[src/rtl/versatile_fifo_pkg.sv]
// ---------------------------------------------------------------------------
// versatile_fifo_pkg
// Shared definitions for the versatile FIFO read and write controllers.
//   DEF_ADDR_WIDTH : default RAM address width
//   ptr_width()    : pointer width (address width plus one wrap bit)
//   ptr_t          : pointer type for the default configuration
//   bin2gray()     : binary to Gray conversion (low bits used by callers)
// ---------------------------------------------------------------------------
package versatile_fifo_pkg;

    localparam int DEF_ADDR_WIDTH = 11;

    // Pointers carry one extra bit so full and empty can be told apart.
    function automatic int ptr_width(input int addr_width);
        return addr_width + 1;
    endfunction

    typedef logic [DEF_ADDR_WIDTH:0] ptr_t;

    // Works for any pointer up to 32 bits; the caller truncates to its width.
    function automatic logic [31:0] bin2gray(input logic [31:0] bin);
        return bin ^ (bin >> 1);
    endfunction

endpackage

[src/rtl/versatile_fifo_skid_buf.sv]
// ---------------------------------------------------------------------------
// versatile_fifo_skid_buf
// Two-entry valid/ready buffer with push, pop and flush.
//   clk, rst_n  : clock, asynchronous active-low reset
//   flush       : empties the buffer; wins over push and pop
//   push        : write push_data at the tail
//   pop         : consume the head (ignored when empty)
//   head        : registered head entry
//   head_valid  : registered, high when the buffer holds a word
//   count       : number of stored entries (0..2)
// Push into a full buffer without a pop is not supported; the caller's
// issue logic guarantees it never happens.
// ---------------------------------------------------------------------------
module versatile_fifo_skid_buf
    import versatile_fifo_pkg::*;
#(
    parameter int WIDTH = 8
) (
    input  logic             clk,
    input  logic             rst_n,
    input  logic             flush,
    input  logic             push,
    input  logic [WIDTH-1:0] push_data,
    input  logic             pop,
    output logic [WIDTH-1:0] head,
    output logic             head_valid,
    output logic [1:0]       count
);

    logic [WIDTH-1:0] head_reg, head_next;
    logic [WIDTH-1:0] tail_reg, tail_next;
    logic [1:0]       cnt_reg,  cnt_next;
    logic             valid_reg;

    always_comb begin
        head_next = head_reg;
        tail_next = tail_reg;
        cnt_next  = cnt_reg;
        if (flush) begin
            cnt_next = 2'd0;
        end else begin
            case (cnt_reg)
                2'd0: begin
                    if (push) begin
                        head_next = push_data;
                        cnt_next  = 2'd1;
                    end
                end
                2'd1: begin
                    if (push && pop) begin
                        // New word goes straight to the head as the old one leaves.
                        head_next = push_data;
                    end else if (push) begin
                        tail_next = push_data;
                        cnt_next  = 2'd2;
                    end else if (pop) begin
                        cnt_next = 2'd0;
                    end
                end
                default: begin
                    if (pop) begin
                        head_next = tail_reg;
                        if (push) begin
                            tail_next = push_data;
                        end else begin
                            cnt_next = 2'd1;
                        end
                    end
                end
            endcase
        end
    end

    always_ff @(posedge clk or negedge rst_n) begin
        if (!rst_n) begin
            head_reg  <= '0;
            tail_reg  <= '0;
            cnt_reg   <= 2'd0;
            valid_reg <= 1'b0;
        end else begin
            head_reg  <= head_next;
            tail_reg  <= tail_next;
            cnt_reg   <= cnt_next;
            valid_reg <= (cnt_next != 2'd0);
        end
    end

    assign head       = head_reg;
    assign head_valid = valid_reg;
    assign count      = cnt_reg;

endmodule

[src/rtl/versatile_fifo_ram_reader.sv]
// ---------------------------------------------------------------------------
// versatile_fifo_ram_reader
// Read-side controller for the FIFO dual-port RAM (port B). Issues reads
// while the RAM holds unread words and buffer space is available, and
// presents the words as a valid/ready stream at one word per clock.
//   clk, rst_n  : clock, asynchronous active-low reset
//   wr_ptr      : binary write pointer, already synchronised to clk
//   clr         : synchronous flush (rd_ptr <= wr_ptr, buffer emptied)
//   adr_b       : RAM port B address
//   rd_en_b     : RAM port B read strobe
//   q_b         : RAM port B data, valid the cycle after rd_en_b
//   dout        : stream data (head of the output buffer)
//   dout_valid  : dout holds a word
//   dout_ready  : consumer accepts the word
//   rd_ptr      : binary read pointer (count of issued reads)
//   rd_ptr_gray : Gray-coded read pointer, only with VERSATILE_FIFO_RD_GRAY_EN
// ---------------------------------------------------------------------------
module versatile_fifo_ram_reader
    import versatile_fifo_pkg::*;
#(
    parameter int DATA_WIDTH = 8,
    parameter int ADDR_WIDTH = 11
) (
    input  logic                  clk,
    input  logic                  rst_n,
    input  logic [ADDR_WIDTH:0]   wr_ptr,
    input  logic                  clr,
    output logic [ADDR_WIDTH-1:0] adr_b,
    output logic                  rd_en_b,
    input  logic [DATA_WIDTH-1:0] q_b,
    output logic [DATA_WIDTH-1:0] dout,
    output logic                  dout_valid,
    input  logic                  dout_ready,
    output logic [ADDR_WIDTH:0]   rd_ptr
`ifdef VERSATILE_FIFO_RD_GRAY_EN
    ,
    output logic [ADDR_WIDTH:0]   rd_ptr_gray
`endif
);

    localparam int PTR_W = ptr_width(ADDR_WIDTH);

    logic [PTR_W-1:0] rd_ptr_reg, rd_ptr_next;
    logic             inflight_reg;
    logic [1:0]       buf_cnt;
    logic [1:0]       slots;
    logic             ram_empty;
    logic             pop;
    logic             issue;

    assign ram_empty = (rd_ptr_reg == wr_ptr);
    assign pop       = dout_valid & dout_ready;
    assign slots     = buf_cnt + {1'b0, inflight_reg};

    // A read may be issued into the slot that a pop frees this same cycle,
    // which is what sustains one word per clock. rst_n gating keeps the
    // strobe quiet while reset is held, even if wr_ptr has not cleared yet.
    assign issue = rst_n & !ram_empty & !clr &
                   ((slots < 2'd2) | ((slots == 2'd2) & pop));

    assign rd_en_b = issue;
    assign adr_b   = rd_ptr_reg[ADDR_WIDTH-1:0];

    assign rd_ptr_next = clr ? wr_ptr : (rd_ptr_reg + PTR_W'(issue));

    always_ff @(posedge clk or negedge rst_n) begin
        if (!rst_n) begin
            rd_ptr_reg   <= '0;
            inflight_reg <= 1'b0;
        end else begin
            rd_ptr_reg   <= rd_ptr_next;
            inflight_reg <= issue;
        end
    end

    assign rd_ptr = rd_ptr_reg;

    // Flush has priority inside the buffer, so a word still in flight when
    // clr is seen is dropped rather than captured.
    versatile_fifo_skid_buf #(
        .WIDTH (DATA_WIDTH)
    ) u_skid_buf (
        .clk        (clk),
        .rst_n      (rst_n),
        .flush      (clr),
        .push       (inflight_reg),
        .push_data  (q_b),
        .pop        (pop),
        .head       (dout),
        .head_valid (dout_valid),
        .count      (buf_cnt)
    );

`ifdef VERSATILE_FIFO_RD_GRAY_EN
    logic [PTR_W-1:0] rd_ptr_gray_reg;

    always_ff @(posedge clk or negedge rst_n) begin
        if (!rst_n) begin
            rd_ptr_gray_reg <= '0;
        end else begin
            rd_ptr_gray_reg <= PTR_W'(bin2gray(32'(rd_ptr_next)));
        end
    end

    assign rd_ptr_gray = rd_ptr_gray_reg;
`endif

`ifndef SYNTHESIS
    // The writer may never lead by more than the RAM depth. A clr cycle is
    // exempt: it realigns rd_ptr to wr_ptr wherever the writer is.
    localparam logic [PTR_W-1:0] PTR_SPAN = {1'b1, {ADDR_WIDTH{1'b0}}};
    logic [PTR_W-1:0] fill_level;
    assign fill_level = wr_ptr - rd_ptr_reg;

    always @(posedge clk) begin
        if (rst_n && !clr) begin
            assert (fill_level <= PTR_SPAN);
        end
    end
`endif

endmodule

[config.mk]
export PLATFORM = ihp-sg13g2
export DESIGN_NAME = versatile_fifo_ram_reader
export DESIGN_NICKNAME = d
export VERILOG_FILES = /design/src/rtl/versatile_fifo_pkg.sv /design/src/rtl/versatile_fifo_skid_buf.sv /design/src/rtl/versatile_fifo_ram_reader.sv
export SDC_FILE = /design/constraint.sdc
export NUM_CORES = 1
export LEC_CHECK = 0
export BUFFER_PORTS_ARGS = -buffer_cell sg13g2_buf_2
export CELL_PAD_IN_SITES_DETAIL_PLACEMENT = 1
export CELL_PAD_IN_SITES_GLOBAL_PLACEMENT = 1
export CORE_AREA = 25 25 122 125
export DETAILED_ROUTE_END_ITERATION = 16
export DIE_AREA = 0 0 147 150
export GPL_TIMING_DRIVEN = 0
export MAX_ROUTING_LAYER = Metal4
export PLACE_DENSITY = 0.86
export SETUP_SLACK_MARGIN = 0.5
export SYNTH_ARGS = -nofsm -noshare
export SYNTH_HDL_FRONTEND = slang
export SYNTH_HIERARCHICAL = 1
export SYNTH_SLANG_ARGS = --single-unit
[constraint.sdc]
create_clock -name clk -period 1.36 [get_ports clk]
set_input_delay 0.272 -clock clk [delete_from_list [all_inputs] [get_ports clk]]
set_output_delay 0.272 -clock clk [all_outputs]
set_load 0.005 [all_outputs]
==> flow_results.org, run 1 <==
** Route
- For this run, the detailed router's first-pass iteration total came to 4.
- In the routed design, unresolved DRC markers number 0.
- Detailed-route via count :: 2615
- The detail route stage leaves a number of antenna-violating nets equal to 0.
- After detailed routing, the number of vias per cell comes to ~6.5.
- After the first detailed-routing iteration, the DRC count stood at between 200 and 300.
- Wire length reported by the detailed router :: between 10000 and 15000 um
- Average wire per standard cell :: ~32 um

** Clock tree
- Total number of H-tree levels :: 3
- Buffer type at the clock tree root :: buf_4
- Clock tree from TritonCTS :: built
- Number of buffers inserted by hold repair at cts :: 0
- Clock tree buffer depth :: 2
- After clock tree synthesis, the clock-pin slew on the worst setup and hold paths is about 0.04 ns.
- Clock tree synthesis inserted a total of 9 buffers.
- Clk Latency, worst-skew pair :: 0.24 ns
- Count of clock tree sinks :: 32

** STA
- Worst setup margin :: -0.226 ns
- The final number of hold-violating endpoints came to 0.
- Pins over their fanout limit :: 0
- Setup violations remaining at the end of the flow were counted as 10.
- Clock skew after layout :: 0.00583 ns
- Worst-Margin Slew :: roughly 0.27 ns
- Hold is met by roughly 0.25 ns.
- The worst pin sits at a relative slew slack of 89.3%.
- Timing-limited maximum frequency :: around 630 MHz
- Of the available clock period, the critical path in the final layout requires 117%.
- Setup repair after global routing missed its margin :: yes
- The final count of pins violating max slew was 0.
- Min cycle time layout :: about 1.6 ns

** Hold path
- Worst min-delay path class :: in2reg
- Critical hold path startpoint :: q_b[1]

** Logic synthesis
- Synthesis produced approximately 250 cells.
- Most area-hungry cell type in the Yosys netlist :: dfrbpq_1
- During synthesis, Yosys emitted a total of 4 warnings.
- When the netlist entered floorplanning its net count stood at around 270.
- Post-synthesis average cell area :: ~16 um^2
- Netlist area before placement :: 3930 um^2
- FF+latch count, synth :: 32
- Area share of the largest cell type after synthesis :: about two fifths
- Leading post-synthesis cells by cell area :: dfrbpq_1 (40%), mux2_1 (7.4%), nor2_1 (4.6%)
- Register area share after synthesis :: between 30% and 40%
- Count of cell types in the netlist :: 33

** Worst setup path
- WP data required :: between 1 and 1.5 ns
- Startpoint kind of the worst setup timing path :: register
- Walking the worst path, the cells encountered are xor2_1 > nor4_2 > and3_1 > buf_8 > buf_16 > buf_16 > buf_16 > nor2_2 > buf_2.
- Worst Path Arrival :: 1.31 ns
- The number of buffers and inverters on the critical path is 5.
- The most numerous cell type found on the critical path is buf_16.
- The worst setup path is captured at an output pin.
- Startpoint of the worst setup timing path :: rd_ptr[0]
- In this run the critical register-to-register path is launched from rd_ptr[1].
- Crit path largest cell delay :: between 0.2 and 0.25 ns
- Along the worst path, the maximum fanout reaches 6.
- Crit-path slowest cell :: dfrbpq_2
- The worst setup path is of the reg2out kind.
- Family of cells with the greatest summed delay on the critical path :: simple AND/OR/NAND/NOR gates

** Die
- Row Count :: 26
- Initial cell density of the core :: between 40% and 50%
- Count of boundary I/O pins :: between 50 and 60
- Number of tap cells added at floorplan :: 0
- Total Die Area :: around 22000 um^2
- Area inside the core boundary :: 9480 um^2
- The floorplan step set the die height to 150 um.
- Die width :: 147 um

** Finish
- Area Growth Syn to Fin :: 56.5%
- The filler cells instantiated in the layout total slightly above 600.
- Fin area :: just over 6000 um^2
- Cells fill approximately 65% of the core in the end.
- The register with the most flip-flops in the layout has 12 of them.
- 0 antenna diodes ended up in the layout.
- Leading cell types in the layout, fill and taps excluded :: buf_1 (67), buf_2 (61), buf_8 (30)
- Leading cell type in the layout, fill and taps excluded :: buf_1
- In the final design database the tool counted roughly 420 nets.
- Of the cells placed in the final design, the portion with a size suffix greater than 1 is a little over a third.

** Place
- Final HPWL DP :: between 8000 and 9000 um
- The congestion estimate from routability-driven global placement came to roughly 0.62.
- Placed instance area :: ~4700 um^2
- Setup slack after placement :: -0.536 ns
- The count of buffers added on input and output ports is 56.

** Global route
- Entering global routing, the biggest net connects 9 pins.
- Global routing usage on Metal3 :: a little over a tenth
- The number of antenna violations at the first check in global routing is 0.
- Global routing used a little over a fifth of the available Metal2 tracks.
- The total overflow left after global routing is 0.
- In the global route stage, overall resource usage came out at 10.8%.
- Via count of the first global-routing pass :: around 2.5k
- After global routing, the most crowded layer is Metal2.
- The first global-routing pass estimated 18500 um of wire.
- Metal4 usage :: less than 1%

** Status
- The final reports fail on negative setup slack.
- Outcome :: finished with violations

** Power
- Overall power consumption after layout is estimated at about 3 mW.
- Power density over the cells :: slightly below 500 nW/um^2
- Static Leak :: 224 nW
- The worst-case IR drop observed on VDD is roughly 4000 uV.

** Run
- Across the run, the number of max-cap violations was 0.
[power breakdown]
part	internal (mW)	total, mW	switching, mW
sequential	1.45	1.53	0.0727
clock	0.300	0.568	0.268
combinational	0.527	0.878	0.351
[cell type report]
cell class | instances | area, um^2 | share of cell area [%]
Multi-Input combinational cell | 190 | 2140 | 34.9
Timing Repair Buffer | 139 | 1810 | 29.4
Sequential cell | 32 | 1600 | 26.0
Buffer | 24 | 403 | 6.55
Clock buffer | 16 | 181 | 2.95
Inverter | 3 | 16.3 | 0.266
[what timing repair did]
action	4_1_cts	5_1_grt
resized for setup	71	36
pin swaps	12	15
endpoints found under the hold margin	0	0
setup endpoints to repair	53	57
setup buffers	27	37
gates cloned	0	0
[metrics by stage]
step	TNS, ns	cells
3_3_place_gp	-1.91	305
4_1_cts	-0.309	367
5_1_grt	-1.22	404
6_report	-0.428	404
3_5_place_dp	-4.89	324
2_1_floorplan	0	249
[cells in the mapped netlist, drive strengths merged]
master	n
dfrbpq	32
nor2	28
buf	24
o21ai	19
nand3	17
mux2	16
nor2b	14
a22oi	12
xor2	12
a21o	9
a221oi	9
or3	9
nand2	7
nand2b	7
and2	5
nor4	5
nand3b	4
nor3	4
or4	4
inv	3
nand4	3
a21oi	2
and3	2
or2	2
[path summary, 6_finish.rpt]
kind	to	slack, ns	depth (start not counted)
worst max-delay path	rd_en_b	-0.23	9
worst min-delay path	u_skid_buf/tail_reg[1]	0.25	3
worst max register to register	rd_ptr[10]	-0.06	8
worst min register to register	u_skid_buf/tail_reg[1]	0.31	2
max in group asynchronous	u_skid_buf/tail_reg[2]	0.64	3
min in group asynchronous	rd_ptr[6]	0.39	2
[cell families after synthesis]
| kind of cell | synth area share [%] |
|---|---|
| simple gates | 27.0 |
| compound gates | 14.4 |
| flops | 39.9 |
| buf+inv | 6.84 |
| mux | 7.39 |
| xor+xnor | 4.43 |
[tightest hold or removal path, delay by kind of cell]
family	cells	cell delay, ns
buffers and inverters	1	0.06
AOI/OAI and AO/OA	1	0.05
and+or+nand+nor	1	0.03
[layer usage]
metal	part of all wire (%)	wire, um	vias to the layer above
Metal1	-	-	1223
Metal2	52	6830	1247
Metal3	40	5200	145
Metal4	7.9	1030	0
Metal5	0	0	-
No activity file was read; power rests on OpenSTA's default activity.
==> inputs of run 2 (changes only) <==
Settings changed: CORE_AREA 25 25 122 125 to 25 25 115 118, DIE_AREA 0 0 147 150 to 0 0 140 143, PLACE_DENSITY 0.86 to 0.85, SYNTH_HIERARCHICAL 1 to default.
==> flow_results.org, run 2 <==
** Worst setup path
- Crit-path cells :: xor2_1 > nor4_2 > nand3_1 > buf_4 > nand2_2 > inv_2 > buf_8
- R2r startpoint :: u_skid_buf.count[1]
- Among all stages on the critical path, the largest delay is contributed by dfrbpq_2.
- The worst setup path is launched from a register.
- At the worst endpoint, the required time is 1.09 ns.
- Nature of the critical path endpoint :: output pin
- Crit path largest cell delay :: 0.22 ns
- Data arrives at the worst endpoint at roughly 1.2 ns.
- The critical path starts at rd_ptr[8].
- Reg-to-reg setup timing slack :: -0.08 ns
- Counting cells, the worst reg-to-reg path comes to 14.
- Along the worst path, the maximum fanout reaches 6.
- The critical path in this run is classified as reg2out.

** Route
- Metal3 WL :: between 3000 and 4000 um
- Average wire per standard cell :: between 20 and 30 um
- Wire length reported by the detailed router :: 9450 um
- Drt initial violations :: 127
- Detailed-router iteration count before antenna repair :: 4
- For this block, the via count after detailed routing is around 1.8k.
- In the routed design, unresolved DRC markers number 0.
- Via-to-Cell Ratio :: between 5 and 6
- The count of nets left with antenna violations once routing finished came out at 0.
- Wire segments on Metal4 add up to between 300 and 400 um in the final route.
- Total routed wire length on the Metal2 layer :: approximately 5400 um

** Global route
- The first global-routing pass estimated around 13000 um of wire.
- For this run the aggregate overflow at the end of global routing stands at 0.
- Global routing used between 8 and 9% of the available tracks across all layers.
- Initial antenna violation count :: 0
- Via count of the first global-routing pass :: 1831
- Entering global routing, the biggest net connects 9 pins.

** Finish
- Fillers :: about 550
- Final #Nets :: 344
- Relative to the synthesized area, the layout overhead comes to 54.9%.
- Cells fill 61.1% of the core in the end.
- Leading cell types in the layout, fill and taps excluded :: buf_1 (60), buf_2 (59), buf_8 (23)
- Antenna Diode Count :: 0
- Of the cells placed in the final design, the portion with a size suffix greater than 1 is around two fifths.
- Number of flip-flops in the largest register :: 12
- Leaving out fill and tap cells, the most frequent cell in the layout is buf_1.
- Fin area :: 4950 um^2
- The finished layout holds between 300 and 400 standard cells, fillers aside.

** Logic synthesis
- Of the total synthesized cell area, the portion taken by XOR and XNOR cells is a little over a tenth.
- Counting distinct cell types in the post-synthesis netlist gives 28.
- Register area share after synthesis :: around 49%
- After synthesis, the mean cell area works out to about 17 um^2.
- Summing the areas of all and, or, nand and nor instances in the mapped netlist gives between 15 and 20% of the synthesized area.
- For this run, the number of Yosys warnings is 1.
- By instance count, the leading cell after synthesis is dfrbpq_1.
- Post-Syn Instances :: 190
- By area the synthesized netlist is led by dfrbpq_1 (49%), xor2_1 (9.1%), mux2_1 (5.7%).
- Multiplexer area fraction after synthesis :: 5.68%
- Summed over its instances, the top area cell type makes up ~49% of the synthesized netlist area.
- Combinational family with the most area after synthesis :: simple AND/OR/NAND/NOR gates
- FF+latch count, synth :: 32
- The synthesized netlist devotes about a tenth of its cell area to compound gates.
- Among all flip-flop cells after synthesis, the most frequent one is dfrbpq_1.
- The biggest area contributor in the post-synthesis netlist is dfrbpq_1.
- In this run the cell area of the synthesized design comes to between 3000 and 4000 um^2.
- By count the netlist is led by dfrbpq_1 (32), xor2_1 (20), buf_1 (18).
- Net count after synthesis :: roughly 210

** Die
- Measured along the y axis, the die boundary spans 143 um.
- The floorplan has 24 rows.
- The floorplan step defined a die boundary enclosing about 20000 um^2.
- Die width :: approximately 140 um
- Number of tap cells added at floorplan :: 0
- Initial cell density of the core :: between 30% and 40%
- between 50 and 60 I/O pins were placed.
- Area inside the core boundary :: approximately 8100 um^2

** Clock tree
- The clock net in this run drives a total of 32 sinks.
- Buffer type at the clock tree root :: buf_4
- TritonCTS built the clock tree.
- CTS built an H-tree with a depth of 3.
- Counting the buffers created by CTS gives 9.
- Clk Latency, worst-skew pair :: ~0.22 ns
- In this run, post-CTS hold repair placed 0 buffers.
- No sink is reached through more buffers than the 2 on the longest clock path.
- Clock-pin slew of the registers on the worst-case setup and hold paths :: 0.04 ns

** Power
- Across the VDD grid, the largest voltage drop is 4680 uV.
- Static Leak :: 203 nW
- Of the total power, the clock network draws between 10% and 20%.
- Portion of total power attributed to combinational logic :: 22.2%
- Cell internal power was estimated by the tool at 2.16 mW.
- Register share of total power :: roughly 58%
- Net switching power figure :: ~580 uW
- Power density over the cells :: ~550 nW/um^2
- Switching Share :: approximately a fifth
- After layout, the design draws a total of 2.74 mW.

** STA
- Static timing analysis puts the maximum clock frequency at 689 MHz.
- The routed design could run at a clock period as short as 1.45 ns.
- Setup violations remaining at the end of the flow were counted as 9.
- The tightest hold path in the finished design has a slack of between 0.2 and 0.25 ns.
- Final number of hold-violating endpoints :: 0
- The worst pin sits at a relative slew slack of around nine tenths.
- At the pin with the least slew margin, the transition time is roughly 0.24 ns.
- Clock skew after layout :: 0.00742 ns
- Number of pins with negative max-slew slack in the final report :: 0
- The max-fanout violation count was 0.
- Setup repair after global routing could not meet its margin everywhere.
- Sum Neg Setup Slack :: -0.686 ns
- Worst setup margin :: -0.0908 ns
- After layout, the worst path uses 107% of the clock period.

** Place
- Final HPWL DP :: 6100 um
- Placed cell count :: 260
- Input and output buffers added on the ports amount to 56.
- Placed instance area :: between 3000 and 4000 um^2
- Placer Congestion :: ~0.64
- OpenSTA, run right after detailed placement, puts the worst setup slack at -0.418 ns.

** Hold path
- Worst min-delay path class :: in2reg
- The worst hold path passes through 3 cells.
- In this run the most critical hold path is launched from wr_ptr[6].

** Status
- Outcome :: finished with violations
- Failing checks :: negative setup slack

** Run
- Max_cap viols :: 0
run 2: changes by cell type in the layout (fill, tap and decap cells not counted), moves of 8 or more:
cell / delta
nor2_1: -14
o21ai_1: -8
a21oi_2: +9
a21o_1: -8
xor2_1: +8
buf_16: -8
nand3_1: -9
or3_1: -8
a22oi_1: -10
run 2: power groups by stage:
stage                     Combinational (mW)  Sequential [mW]  Clock (mW)
after global placement                 0.402             1.59           0
final                                  0.608             1.59       0.543
after detailed placement               0.420             1.60           0
after floorplan                        0.213             1.58           0
after CTS                              0.558             1.59       0.549
after global routing                   0.665             1.60       0.601
run 2: path summary, 6_finish.rpt:
kind	end
setup / recovery	rd_en_b
hold / removal	rd_ptr[6]
setup reg to reg	u_skid_buf.tail_reg[2]
hold reg to reg	u_skid_buf.head[6]
max in group asynchronous	u_skid_buf.tail_reg[2]
min in group asynchronous	rd_ptr[8]
run 2: repair_timing:
item                       CTS  global route
pin swaps                   20            14
hold endpoints to repair     0             0
setup endpoints to repair   51            55
setup buffers               29            20
gates resized for setup     62            20
run 2: logic make-up (layout without fill, tap and decap cells):
logic type,Yosys count,after routing
flops,32,32
buf+inv,27,161
compound gates,34,34
mux,10,10
xor+xnor,23,23
simple gates,64,64
run 2: routing by layer:
metal	track usage, %	vias to the layer above	part of all wire [%]
Metal3	8.96	36	39
Metal5	-	-	0
Metal2	17.2	845	58
Metal1	-	929	-
Metal4	0.119	0	3.3
run 2: cell type report:
class,instances,area [um^2],share of cell area [%]
flip-flops and latches,32,1590,32.2
multi-input cells,131,1520,30.8
repair buffers,119,1410,28.4
plain buffers,21,214,4.33
clock buffers,15,174,3.52
inverters,6,36.3,0.733
run 2: worst max-delay path: cells and delay by family (launching register included):
| family | cells | cell delay, ns |
|---|---|---|
| XOR/XNOR | 1 | 0.12 |
| AND/OR/NAND/NOR | 3 | 0.38 |
| flip-flops | 1 | 0.22 |
| buffers and inverters | 3 | 0.25 |
